--- config.mk ---
export PLATFORM = asap7
export DESIGN_NAME = esfa_cmd_sequencer
export DESIGN_NICKNAME = d
export VERILOG_FILES = /design/src/rtl/esfa_pkg.sv /design/src/rtl/esfa_cmd_fifo.sv /design/src/rtl/esfa_cmd_sequencer.sv
export SDC_FILE = /design/constraint.sdc
export NUM_CORES = 1
export LEC_CHECK = 0
export ABC_AREA = 1
export BUFFER_PORTS_ARGS = -buffer_cell BUFx2_ASAP7_75t_R
export CAP_MARGIN = 0
export CORE_ASPECT_RATIO = 0.5
export CORE_MARGIN = 1
export CORE_UTILIZATION = 35
export CORNER = TC
export CTS_CLUSTER_SIZE = 10
export DETAILED_ROUTE_END_ITERATION = 8
export REMOVE_ABC_BUFFERS = 1
export SLEW_MARGIN = 25
export SYNTH_ARGS = -nofsm -noshare
export SYNTH_HDL_FRONTEND = slang
export SYNTH_HIERARCHICAL = 1
export SYNTH_MINIMUM_KEEP_SIZE = 0
export SYNTH_SLANG_ARGS = --single-unit
--- constraint.sdc ---
# times in ps, capacitances in fF
create_clock -name clk -period 460 [get_ports clk]
set_input_delay 138 -clock clk [delete_from_list [all_inputs] [get_ports clk]]
set_output_delay 138 -clock clk [all_outputs]
set_load 5 [all_outputs]
--- src/rtl/esfa_pkg.sv ---
// esfa_pkg: definitions shared by the ESFA command sequencer and its FIFO.
//   - selector codes the array understands (prep phases and idle)
//   - sequencer state enum
//   - command record layout {op, prep, handle, index, value} at default widths
//   - prep_sel(): selector for the highest-priority pending prep phase
package esfa_pkg;

  localparam logic [7:0] SEL_GIVEN_CODE   = 8'd2;
  localparam logic [7:0] SEL_AVAIL_HANDLE = 8'd5;
  localparam logic [7:0] SEL_GIVEN_RANK   = 8'd6;
  localparam logic [7:0] SEL_IDLE         = 8'd8;

  localparam int CMD_SEL_W  = 8;
  localparam int CMD_DATA_W = 8;

  typedef enum logic [2:0] {
    ST_IDLE = 3'd0,
    ST_PREP = 3'd1,
    ST_GAP  = 3'd2,
    ST_MAIN = 3'd3,
    ST_RESP = 3'd4
  } state_e;

  typedef struct packed {
    logic [CMD_SEL_W-1:0]  op;
    logic [2:0]            prep;
    logic [CMD_DATA_W-1:0] handle;
    logic [CMD_DATA_W-1:0] index;
    logic [CMD_DATA_W-1:0] value;
  } cmd_t;

  // Prep phases run in the fixed order 5, 2, 6 (prep bits 0, 1, 2), so the
  // lowest set pending bit is always the phase currently being issued.
  function automatic logic [7:0] prep_sel(input logic [2:0] pend);
    if (pend[0])      return SEL_AVAIL_HANDLE;
    else if (pend[1]) return SEL_GIVEN_CODE;
    else              return SEL_GIVEN_RANK;
  endfunction

endpackage

--- src/rtl/esfa_cmd_fifo.sv ---
// esfa_cmd_fifo: 2-entry first-word-fall-through command FIFO.
// Ports:
//   clk_i, rst_ni      clock, asynchronous active-low reset (empties FIFO)
//   push_i, wdata_i    write request and data (ignored when full unless popping)
//   pop_i              read request (ignored when empty)
//   rdata_o            head entry, valid whenever empty_o is low
//   full_o, empty_o    occupancy flags
module esfa_cmd_fifo #(
  parameter int W = 8
) (
  input  logic         clk_i,
  input  logic         rst_ni,
  input  logic         push_i,
  input  logic [W-1:0] wdata_i,
  input  logic         pop_i,
  output logic [W-1:0] rdata_o,
  output logic         full_o,
  output logic         empty_o
);

  logic [W-1:0] mem_q [2];
  logic         wr_q;
  logic         rd_q;
  logic [1:0]   cnt_q;
  logic         do_push;
  logic         do_pop;

  assign empty_o = (cnt_q == 2'd0);
  assign full_o  = (cnt_q == 2'd2);
  assign rdata_o = mem_q[rd_q];

  // A push into a full FIFO is legal when the head leaves on the same edge.
  assign do_pop  = pop_i && !empty_o;
  assign do_push = push_i && (!full_o || do_pop);

  always_ff @(posedge clk_i or negedge rst_ni) begin
    if (!rst_ni) begin
      wr_q  <= 1'b0;
      rd_q  <= 1'b0;
      cnt_q <= 2'd0;
    end else begin
      if (do_push) wr_q <= ~wr_q;
      if (do_pop)  rd_q <= ~rd_q;
      case ({do_push, do_pop})
        2'b10:   cnt_q <= cnt_q + 2'd1;
        2'b01:   cnt_q <= cnt_q - 2'd1;
        default: cnt_q <= cnt_q;
      endcase
    end
  end

  // Storage carries no reset; only the pointers and count define contents.
  always_ff @(posedge clk_i) begin
    if (do_push) mem_q[wr_q] <= wdata_i;
  end

endmodule

--- src/rtl/esfa_cmd_sequencer.sv ---
// esfa_cmd_sequencer: host command front-end for the ESFA memory array.
// Expands each accepted command into optional prep phases (5, 2, 6) followed
// by the main op, drives the array inputs, captures the array result at the
// end of the main phase and returns it on a response channel.
// Build option: ESFA_SEQ_CMD_BUF_EN adds a 2-entry command FIFO in front of
// the FSM (cmd_ready = !fifo_full); without it, commands are captured
// directly in IDLE.
// Handshakes: a transfer occurs on a rising clk edge where valid && ready;
// valid never waits on ready, and offered data is held until the transfer.
// Ports:
//   clk, reset                   clock, asynchronous active-low reset
//   cmd_valid/cmd_ready          command handshake
//   cmd_op/prep/handle/index/value  command fields
//   rsp_valid/rsp_ready          response handshake
//   rsp_bool, rsp_value          captured array result
//   esfa_selector, esfa_queried_handle, esfa_new_index, esfa_new_value
//                                drive the array
//   esfa_result_bool/value       array result inputs
//   busy                         high whenever the FSM is not IDLE
module esfa_cmd_sequencer
  import esfa_pkg::*;
#(
  parameter int SEL_W        = 8,
  parameter int DATA_W       = 8,
  parameter int PHASE_CYCLES = 2,
  parameter int IDLE_SEL     = int'(SEL_IDLE)
) (
  input  logic              clk,
  input  logic              reset,
  input  logic              cmd_valid,
  output logic              cmd_ready,
  input  logic [SEL_W-1:0]  cmd_op,
  input  logic [2:0]        cmd_prep,
  input  logic [DATA_W-1:0] cmd_handle,
  input  logic [DATA_W-1:0] cmd_index,
  input  logic [DATA_W-1:0] cmd_value,
  output logic              rsp_valid,
  input  logic              rsp_ready,
  output logic              rsp_bool,
  output logic [DATA_W-1:0] rsp_value,
  output logic [SEL_W-1:0]  esfa_selector,
  output logic [DATA_W-1:0] esfa_queried_handle,
  output logic [DATA_W-1:0] esfa_new_index,
  output logic [DATA_W-1:0] esfa_new_value,
  input  logic              esfa_result_bool,
  input  logic [DATA_W-1:0] esfa_result_value,
  output logic              busy
);

  localparam int                CNT_W      = $clog2(PHASE_CYCLES) + 1;
  localparam logic [CNT_W-1:0]  CNT_LOAD   = CNT_W'(PHASE_CYCLES - 1);
  localparam logic [SEL_W-1:0]  IDLE_SEL_V = SEL_W'(IDLE_SEL);
  localparam int                CMD_W      = SEL_W + 3 + 3 * DATA_W;

  state_e              state_q, state_d;
  logic [CNT_W-1:0]    cnt_q, cnt_d;
  logic [2:0]          pend_q, pend_d;
  logic [SEL_W-1:0]    op_q, op_d;
  logic [DATA_W-1:0]   handle_q, handle_d;
  logic [DATA_W-1:0]   index_q, index_d;
  logic [DATA_W-1:0]   value_q, value_d;
  logic                rsp_valid_q, rsp_valid_d;
  logic                rsp_bool_q, rsp_bool_d;
  logic [DATA_W-1:0]   rsp_value_q, rsp_value_d;

  // Command source seen by the FSM in IDLE: the port directly, or the FIFO head.
  logic                take;
  logic [SEL_W-1:0]    src_op;
  logic [2:0]          src_prep;
  logic [DATA_W-1:0]   src_handle;
  logic [DATA_W-1:0]   src_index;
  logic [DATA_W-1:0]   src_value;

`ifdef ESFA_SEQ_CMD_BUF_EN
  logic             fifo_full;
  logic             fifo_empty;
  logic [CMD_W-1:0] fifo_rdata;

  esfa_cmd_fifo #(.W(CMD_W)) u_cmd_fifo (
    .clk_i   (clk),
    .rst_ni  (reset),
    .push_i  (cmd_valid),
    .wdata_i ({cmd_op, cmd_prep, cmd_handle, cmd_index, cmd_value}),
    .pop_i   (take),
    .rdata_o (fifo_rdata),
    .full_o  (fifo_full),
    .empty_o (fifo_empty)
  );

  assign cmd_ready = !fifo_full;
  assign take      = (state_q == ST_IDLE) && !fifo_empty;
  assign {src_op, src_prep, src_handle, src_index, src_value} = fifo_rdata;
`else
  assign cmd_ready  = (state_q == ST_IDLE);
  assign take       = cmd_valid && (state_q == ST_IDLE);
  assign src_op     = cmd_op;
  assign src_prep   = cmd_prep;
  assign src_handle = cmd_handle;
  assign src_index  = cmd_index;
  assign src_value  = cmd_value;
`endif

  always_ff @(posedge clk or negedge reset) begin
    if (!reset) begin
      state_q     <= ST_IDLE;
      cnt_q       <= '0;
      pend_q      <= '0;
      op_q        <= IDLE_SEL_V;
      handle_q    <= '0;
      index_q     <= '0;
      value_q     <= '0;
      rsp_valid_q <= 1'b0;
      rsp_bool_q  <= 1'b0;
      rsp_value_q <= '0;
    end else begin
      state_q     <= state_d;
      cnt_q       <= cnt_d;
      pend_q      <= pend_d;
      op_q        <= op_d;
      handle_q    <= handle_d;
      index_q     <= index_d;
      value_q     <= value_d;
      rsp_valid_q <= rsp_valid_d;
      rsp_bool_q  <= rsp_bool_d;
      rsp_value_q <= rsp_value_d;
    end
  end

  always_comb begin
    state_d     = state_q;
    cnt_d       = cnt_q;
    pend_d      = pend_q;
    op_d        = op_q;
    handle_d    = handle_q;
    index_d     = index_q;
    value_d     = value_q;
    rsp_valid_d = rsp_valid_q;
    rsp_bool_d  = rsp_bool_q;
    rsp_value_d = rsp_value_q;

    case (state_q)
      ST_IDLE: begin
        if (take) begin
          op_d     = src_op;
          pend_d   = src_prep;
          handle_d = src_handle;
          index_d  = src_index;
          value_d  = src_value;
          cnt_d    = CNT_LOAD;
          if (src_prep != 3'b000) begin
            state_d = ST_PREP;
          end else if (src_op == IDLE_SEL_V) begin
            // Idle op: nothing to run, answer {0,0} straight away.
            state_d     = ST_RESP;
            rsp_valid_d = 1'b1;
            rsp_bool_d  = 1'b0;
            rsp_value_d = '0;
          end else begin
            state_d = ST_MAIN;
          end
        end
      end

      ST_PREP: begin
        if (cnt_q == '0) begin
          pend_d  = pend_q & (pend_q - 3'd1);  // retire the phase just issued
          state_d = ST_GAP;
        end else begin
          cnt_d = cnt_q - CNT_W'(1);
        end
      end

      ST_GAP: begin
        cnt_d = CNT_LOAD;
        if (pend_q != 3'b000) begin
          state_d = ST_PREP;
        end else if (op_q == IDLE_SEL_V) begin
          state_d     = ST_RESP;
          rsp_valid_d = 1'b1;
          rsp_bool_d  = 1'b0;
          rsp_value_d = '0;
        end else begin
          state_d = ST_MAIN;
        end
      end

      ST_MAIN: begin
        if (cnt_q == '0) begin
          state_d     = ST_RESP;
          rsp_valid_d = 1'b1;
          rsp_bool_d  = esfa_result_bool;
          rsp_value_d = esfa_result_value;
        end else begin
          cnt_d = cnt_q - CNT_W'(1);
        end
      end

      ST_RESP: begin
        if (rsp_ready) begin
          state_d     = ST_IDLE;
          rsp_valid_d = 1'b0;
        end
      end

      default: begin
        state_d     = ST_IDLE;
        rsp_valid_d = 1'b0;
      end
    endcase
  end

  always_comb begin
    esfa_selector = IDLE_SEL_V;
    case (state_q)
      ST_PREP: esfa_selector = SEL_W'(prep_sel(pend_q));
      ST_MAIN: esfa_selector = op_q;
      default: esfa_selector = IDLE_SEL_V;
    endcase
  end

  assign esfa_queried_handle = handle_q;
  assign esfa_new_index      = index_q;
  assign esfa_new_value      = value_q;
  assign rsp_valid           = rsp_valid_q;
  assign rsp_bool            = rsp_bool_q;
  assign rsp_value           = rsp_value_q;
  assign busy                = (state_q != ST_IDLE);

endmodule
==> results.json, run 1 <==
{
  "finalPower_w": 0.000809,
  "cts_buffers": 5,
  "grt_pass1_vias": 2812,
  "cp-end-kind": "primary output",
  "drt_wl_total_um": 816,
  "dieWidth_um": 16.9,
  "die_area_um2": 160,
  "wl_m4_um": 51,
  "synthCells": 277,
  "cts.clk_slew.worst_paths_ps": 29,
  "leakagePower_nw": 31.8,
  "finalHoldViolCount": 0,
  "synthDistinctLibCells": 23,
  "p_clk_share_pct": 9.1,
  "p_per_area_nw_per_um2": 16200,
  "root_buffer": "BUFx4",
  "hold_buffers": 0,
  "routed_via_density": 6.08,
  "relSlewSlack_pct": 68.8,
  "p_int_w": 0.000413,
  "clock_sinks": 50,
  "final_cell_mix": "BUFx2, DFFASRHQNx1, TIEHIx1",
  "power_frac_comb_pct": 60.0,
  "final_core_util_pct": 46.1,
  "numPortBuffers": 91,
  "cts_setup_buffers": 0,
  "criticalPathCategory": "flop to primary output",
  "yosysWarnings": 32,
  "gp_congestion": 0.550,
  "setup_viol": 0,
  "h-tree-depth": 2,
  "gr-total-overflow": 0,
  "status": "finished clean",
  "seq_area_frac_synth_pct": 48.7,
  "tightest_slew_ps": 99.7,
  "fin_crit_ps": 439,
  "layout-drive-gt1-share_pct": 31.6,
  "final_common_cell": "BUFx2",
  "arrival_ps": 301,
  "io-pin-count": 92,
  "finalClockSkew_ps": 3.52,
  "insertedDiodeCount": 0,
  "wl_m3_um": 383,
  "insertion_delay_ps": 59,
  "grtUsageTotal_pct": 6.40,
  "sw_frac_of_total_pct": 48.9,
  "clockBufferDepth": 2,
  "final_nets": 468,
  "grt_max_degree": 32,
  "vdd_drop_max_mv": 3.75,
  "synth_area_um2": 38.9,
  "num_vias": 2890,
  "pwr-share-seq_pct": 30.9,
  "syn_to_final_growth_pct": 28.4,
  "start_kind": "flop",
  "wl_m2_um": 328,
  "cts_resized": 0,
  "dr.pass1.iters": 2,
  "avgRoutedWirePerCell_um": 1.72,
  "finalMaxSlewViolations": 0,
  "worst-path-max-fanout": 5,
  "hpwl_um": 638,
  "whs_ps": 54.9,
  "drtIter0Drc": 43,
  "syn_area_per_cell_um2": 0.140,
  "dpl.cell_count": 467,
  "finalCritPeriodShare_pct": 95.5,
  "die_h_um": 9.46,
  "maxCapViolCount": 0,
  "ys_ff_latch": 50,
  "rsz0062_at_grt": "no",
  "rows": 27,
  "grt_first_pass_wirelength_um": 1300,
  "coreArea_um2": 108,
  "switchingPower_w": 0.000396,
  "synth_ff_type": "DFFASRHQNx1",
  "max_freq_mhz": 2280,
  "crit_required_ps": 322,
  "hp-class": "flop to flop",
  "drtAntennaViolNets": 0,
  "fillers": 598,
  "drc_errors": 0,
  "start_util_pct": 35.9,
  "synthArstFlopShare_pct": 100,
  "cts_tree": "done",
  "layout.cells.non_filler": 475
}
## metal layers
metal	up-vias	part of all wire, %	global-route usage (%)
M1	1103	-	-
M2	1564	40	14.1
M3	148	47	12.5
M4	75	6.3	2.14
M5	0	6.5	2.56
M6	0	0	0
M7	-	0	0
## cell usage after synthesis, types with 4 or more instances
cell	instances	share of area (%)
AND2x2	7	1.6
AND3x1	25	5.6
AO21x1	37	8.3
AOI21x1	4	1.2
BUFx2	11	2.1
DFFASRHQNx1	50	49
INVx1	49	5.5
INVx2	7	1.0
NAND2x1	11	2.5
NAND2x2	5	1.9
NAND3x1	11	4.5
NOR2x1	27	6.1
OAI21x1	17	5.1
## final timing paths
| kind | slack, ps | cells after the start | start | end |
|---|---|---|---|---|
| worst min-delay path | 55 | 1 | rsp_value[0] | rsp_value[0] |
| worst min register to register | 55 | 1 | rsp_value[0] | rsp_value[0] |
| worst max-delay path | 21 | 5 | state_q[1] | esfa_selector[1] |
| max in group asynchronous | 278 | 2 | reset | esfa_new_index[6] |
| min in group asynchronous | 87 | 1 | reset | rsp_value[1] |
| worst max register to register | 112 | 8 | state_q[0] | pend_q[2] |
## registers in the layout, summed over array words and instances (netlist names)
signal / flops
rsp_bool: 1
op_q: 8
esfa_new_value: 8
cnt_q: 2
rsp_value: 8
rsp_valid: 1
esfa_queried_handle: 8
pend_q: 3
esfa_new_index: 8
state_q: 3
## worst max-delay path, stage by stage, from the launching register on
cell,delay [ps]
DFFASRHQNx1,84
INVx2,32
NOR2x1,36
INVx1,38
OAI22x1,19
BUFx2,31
## through the flow
step           cell area [µm²]  setup WS, ps  TNS, ps
6_report                  50.0          20.6        0
5_1_grt                   50.0          10.1        0
3_5_place_dp              49.1          90.0        0
3_3_place_gp              49.1          95.0        0
2_1_floorplan             40.2         -43.6     -163
4_1_cts                   50.0          21.0        0
## cell families after synthesis
kind of cell / Yosys count / share of synthesized area [%]
buf+inv: 69 / 9.07
compound gates: 64 / 16.6
simple gates: 93 / 25.5
other cells: 1 / 0.112
flops: 50 / 48.7
## power by group through the flow
stage | clock network [W] | logic, W | registers, W
after detailed placement | 0 | 0.000489 | 0.000254
final | 0.0000740 | 0.000485 | 0.000250
after global routing | 0.0000794 | 0.000508 | 0.000254
after floorplan | 0 | 0.000373 | 0.000250
after CTS | 0.0000762 | 0.000490 | 0.000250
after global placement | 0 | 0.000487 | 0.000254
## final cells by class
class	instances	area, µm²	share of cell area, %
Tap cell	54	1.57	3.15
Clock inverter	2	0.204	0.409
Tie cell	50	2.19	4.38
Multi-Input combinational cell	157	16.4	32.8
Timing Repair Buffer	99	7.33	14.7
Clock buffer	6	0.685	1.37
Sequential cell	50	19.0	37.9
Inverter	57	2.64	5.28
Note: power is estimated with default switching activity, not from simulation.
==> run 2: changes to the inputs <==
==> constraint.sdc (replaced) <==
# times in ps, capacitances in fF
create_clock -name clk -period 481 [get_ports clk]
set_input_delay 144.3 -clock clk [delete_from_list [all_inputs] [get_ports clk]]
set_output_delay 144.3 -clock clk [all_outputs]
set_load 5 [all_outputs]
==> run 2 against run 1 <==
Against the previous run:
- design area shrank 0.18%
- die area is the same
- first-iteration DRC count grew 37%
- combinational power shrank 4.9%
- via count shrank 2.0%
- critical path type unchanged
- largest power group unchanged
==> results.json, run 2 (same netlist as run 1, synthesis figures left out) <==
{
  "drtAntennaViolNets": 0,
  "fillers": 606,
  "final_common_cell": "BUFx2",
  "rsz0062_at_grt": "no",
  "cts.clk_slew.worst_paths_ps": 29,
  "p_int_w": 0.000395,
  "dieWidth_um": 16.9,
  "rows": 27,
  "grt_first_pass_wirelength_um": 1250,
  "num_vias": 2833,
  "insertedDiodeCount": 0,
  "hold_start": "rsp_value[5]",
  "clock_sinks": 50,
  "clockBufferDepth": 2,
  "hold_buffers": 0,
  "relSlewSlack_pct": 50.0,
  "p_clk_share_pct": 9.2,
  "worst-path-max-fanout": 5,
  "status": "finished clean",
  "grt_pass1_vias": 2765,
  "arrival_ps": 305,
  "sw_frac_of_total_pct": 48.7,
  "maxCapViolCount": 0,
  "final_nets": 467,
  "critPathLaunch": "state_q[1]",
  "numPortBuffers": 91,
  "crit_required_ps": 337,
  "layout_setup_ws_ps": 31.7,
  "cts_buffers": 5,
  "switchingPower_w": 0.000376,
  "coreArea_um2": 108,
  "final_cell_mix": "BUFx2, DFFASRHQNx1, TIEHIx1",
  "vdd_drop_max_mv": 3.58,
  "pre_cts_ws_ps": 102,
  "die_area_um2": 160,
  "seqCellArea_um2": 19.0,
  "hp-class": "flop to flop",
  "tightest_slew_ps": 160,
  "finalCritPeriodShare_pct": 93.4,
  "gp_congestion": 0.534,
  "dr.pass1.iters": 3,
  "drt_wl_total_um": 782,
  "leakagePower_nw": 31.7,
  "hpwl_um": 606,
  "crit-reg2reg-launch": "state_q[1]",
  "cp-end-kind": "primary output",
  "cts_resized": 0,
  "io-pin-count": 92,
  "avgRoutedWirePerCell_um": 1.65,
  "cts_setup_buffers": 0,
  "start_util_pct": 35.9,
  "max_freq_mhz": 2230,
  "routed_via_density": 5.98,
  "start_kind": "flop",
  "multi_input_area_um2": 16.4,
  "drtIter0Drc": 59,
  "p_per_area_nw_per_um2": 15500,
  "cts_tree": "done",
  "drc_errors": 0,
  "power_frac_comb_pct": 59.8,
  "layout-drive-gt1-share_pct": 31.4,
  "fin_crit_ps": 449,
  "finalHoldViolCount": 0,
  "syn_to_final_growth_pct": 28.2,
  "gr-total-overflow": 0,
  "criticalPathCategory": "flop to primary output",
  "h-tree-depth": 2,
  "grtUsageTotal_pct": 6.15,
  "die_h_um": 9.46,
  "grt_max_degree": 36,
  "finalClockSkew_ps": 3.90,
  "finalMaxSlewViolations": 0,
  "insertion_delay_ps": 59,
  "pwr-share-seq_pct": 31.0,
  "root_buffer": "BUFx4",
  "setup_viol": 0,
  "final_core_util_pct": 46.1
}
run 2: power by group through the flow:
stage / Clock [W] / Combinational (W) / Sequential [W]
final: 0.0000711 / 0.000461 / 0.000239
after CTS: 0.0000735 / 0.000466 / 0.000239
after detailed placement: 0 / 0.000465 / 0.000243
after floorplan: 0 / 0.000357 / 0.000239
after global routing: 0.0000759 / 0.000484 / 0.000242
after global placement: 0 / 0.000463 / 0.000243
run 2: final cells by class:
| type | instances | share of cell area [%] |
|---|---|---|
| Sequential cell | 50 | 38.0 |
| Multi-Input combinational cell | 157 | 32.8 |
| Timing Repair Buffer | 98 | 14.5 |
| Inverter | 57 | 5.29 |
| Tie cell | 50 | 4.39 |
| Tap cell | 54 | 3.16 |
| Clock buffer | 6 | 1.37 |
| Clock inverter | 2 | 0.409 |
run 2: through the flow:
step	cells	hold WS, ps	TNS [ps]	power, W	instance area (µm²)
6_report	474	55.4	0	0.000771	49.9
5_1_grt	474	56.3	0	0.000802	49.9
4_1_cts	474	55.9	0	0.000779	49.9
3_5_place_dp	466	57.2	0	0.000708	49.0
3_3_place_gp	466	56.8	0	0.000706	49.0
2_1_floorplan	314	55.0	-57.9	0.000596	40.2
run 2: worst paths after layout:
path | end | slack (ps) | cells past startpoint
worst max-delay path | esfa_selector[0] | 32 | 5
worst min-delay path | rsp_value[5] | 55 | 1
worst max register to register | pend_q[2] | 141 | 8
worst min register to register | rsp_value[5] | 55 | 1
max in group asynchronous | op_q[0] | 270 | 2
min in group asynchronous | rsp_value[7] | 108 | 1
run 2: per-layer routing:
| metal | up-vias | GRT usage [%] | routed length [µm] |
|---|---|---|---|
| M6 | 0 | 0 | 0 |
| M2 | 1498 | 13.0 | 299 |
| M7 | - | 0 | 0 |
| M1 | 1101 | - | - |
| M4 | 84 | 2.24 | 57 |
| M3 | 148 | 11.9 | 361 |
| M5 | 2 | 3.06 | 63 |
run 2: critical path, cell delays in order, from the launching register on:
cell	delay, ps
DFFASRHQNx1	85
INVx2	33
NOR2x1	35
INVx1	39
OAI22x1	20
BUFx2	31
==> run 3: changes to the inputs <==
==> constraint.sdc (replaced) <==
# times in ps, capacitances in fF
create_clock -name clk -period 481 [get_ports clk]
set_input_delay 144.3 -clock clk [delete_from_list [all_inputs] [get_ports clk]]
set_output_delay 144.3 -clock clk [all_outputs]
set_load 10 [all_outputs]
==> run 3 against run 2 <==
Against the previous run:
- total power increased by 14%
- critical path type unchanged
- largest power group unchanged
- worst setup slack got worse by 0.34 ps
- fmax about the same
- die area unchanged
- critical path depth unchanged
- non-clock buffer count unchanged
- clock-buffer cell count increased by 1
- register-to-register slack got worse by 20 ps
- flip-flop and latch count unchanged
- sequential share of layout area about the same
==> results.json, run 3 (same netlist as run 1, synthesis figures left out) <==
{
  "status": "finished clean",
  "dr.pass1.iters": 3,
  "timing.rr.end": "pend_q[2]",
  "whs_ps": 55.1,
  "finalMaxSlewViolations": 0,
  "hp-class": "flop to flop",
  "clockBufferDepth": 2,
  "insertedDiodeCount": 0,
  "p_per_area_nw_per_um2": 17600,
  "crit_required_ps": 337,
  "hold_start": "rsp_value[3]",
  "setup_tns_ps": 0,
  "routed_via_density": 5.99,
  "hpwl_um": 615,
  "tightest_slew_ps": 152,
  "arrival_ps": 305,
  "finalHoldViolCount": 0,
  "io-pin-count": 92,
  "final_common_cell": "BUFx2",
  "rsz0062_at_grt": "no",
  "min_delay_path_depth": 1,
  "gr-total-overflow": 0,
  "final_nets": 467,
  "rr_worst_depth": 8,
  "finalCritPeriodShare_pct": 93.5,
  "layout.cells.non_filler": 473,
  "start_util_pct": 35.9,
  "gp_congestion": 0.547,
  "drc_errors": 0,
  "start_kind": "flop",
  "die_area_um2": 160,
  "max_freq_mhz": 2220,
  "hold_buffers": 0,
  "grt_max_degree": 34,
  "cts_tree": "done",
  "grt_pass1_vias": 2718,
  "cts_setup_buffers": 0,
  "seqCellArea_um2": 19.0,
  "numPortBuffers": 91,
  "finalClockSkew_ps": 3.57,
  "drtAntennaViolNets": 0,
  "multi_input_area_um2": 16.4,
  "h-tree-depth": 2,
  "final_cell_mix": "BUFx2, DFFASRHQNx1, TIEHIx1",
  "switchingPower_w": 0.000474,
  "maxCapViolCount": 0,
  "reg2reg_slack_ps": 121,
  "setup_viol": 0,
  "cts.clk_slew.worst_paths_ps": 28,
  "sw_frac_of_total_pct": 54.1,
  "relSlewSlack_pct": 52.4,
  "cts_resized": 0,
  "crit-reg2reg-launch": "state_q[0]",
  "finalPower_w": 0.000877,
  "avgRoutedWirePerCell_um": 1.69,
  "vdd_drop_max_mv": 3.52,
  "power_frac_comb_pct": 64.3,
  "num_vias": 2832,
  "grt_first_pass_wirelength_um": 1270,
  "die_h_um": 9.46,
  "worst-path-max-fanout": 5,
  "leakagePower_nw": 31.8,
  "root_buffer": "BUFx4",
  "layout-drive-gt1-share_pct": 31.3,
  "cp-end-kind": "primary output",
  "drt_wl_total_um": 798,
  "p_int_w": 0.000402,
  "dieWidth_um": 16.9,
  "p_clk_share_pct": 8.5,
  "dpl.cell_count": 466,
  "rows": 27,
  "grtUsageTotal_pct": 6.17,
  "cts_buffers": 5,
  "criticalPathCategory": "flop to primary output",
  "insertion_delay_ps": 58,
  "pwr-share-seq_pct": 27.2,
  "syn_to_final_growth_pct": 28.3,
  "clock_sinks": 50,
  "min_to": "rsp_value[3]",
  "fillers": 590,
  "coreArea_um2": 108,
  "fin_crit_ps": 450,
  "drtIter0Drc": 43
}
run 3: cell count changes in the layout (fill, tap and decap cells not counted):
cell / change
INVx6: -1
BUFx8: -1
INVx4: -1
BUFx10: +2
run 3: cell type report:
type / count / share of cell area (%)
clock buffers: 7 / 1.84
inverters: 57 / 5.29
multi-input cells: 157 / 32.8
flip-flops and latches: 50 / 38.0
well taps: 54 / 3.16
tie cells: 50 / 4.38
repair buffers: 98 / 14.5
run 3: through the flow:
| stage | util, % | cell area, µm² | setup slack (ps) |
|---|---|---|---|
| finish | 46.1 | 49.9 | 31.4 |
| global route | 46.1 | 49.9 | 20.4 |
| CTS | 46.1 | 49.9 | 29.6 |
| detailed placement | 45.2 | 49.0 | 96.1 |
| global placement | 45.2 | 49.0 | 101 |
| floorplan | - | 40.2 | -50.7 |
run 3: metal layers:
| layer | GRT usage (%) | up-vias | routed length [µm] |
|---|---|---|---|
| M6 | 0 | 0 | 0 |
| M1 | - | 1100 | - |
| M5 | 2.80 | 0 | 60 |
| M7 | 0 | - | 0 |
| M4 | 2.46 | 75 | 63 |
| M3 | 12.2 | 150 | 375 |
| M2 | 12.8 | 1507 | 299 |
run 3: worst max-delay path by stage:
stage,start,end,depth (start not counted)
floorplan,state_q[0],pend_q[1],7
global placement,state_q[0],esfa_selector[1],6
detailed placement,state_q[2],esfa_selector[0],5
CTS,state_q[2],esfa_selector[0],5
global route,state_q[2],esfa_selector[0],5
finish,state_q[1],esfa_selector[0],5
run 3: critical path, stage by stage, from the launching register on:
cell and delay (ps):
DFFASRHQNx1 82, INVx2 32, NOR2x1 35, INVx1 38, OAI22x1 19, BUFx2 39
run 3: power by group through the flow:
| stage | clock (W) | sequential, W | combinational [W] |
|---|---|---|---|
| final | 0.0000748 | 0.000238 | 0.000564 |
| after global routing | 0.0000794 | 0.000242 | 0.000585 |
| after CTS | 0.0000767 | 0.000239 | 0.000568 |
| after detailed placement | 0 | 0.000243 | 0.000567 |
| after global placement | 0 | 0.000242 | 0.000567 |
| after floorplan | 0 | 0.000239 | 0.000460 |
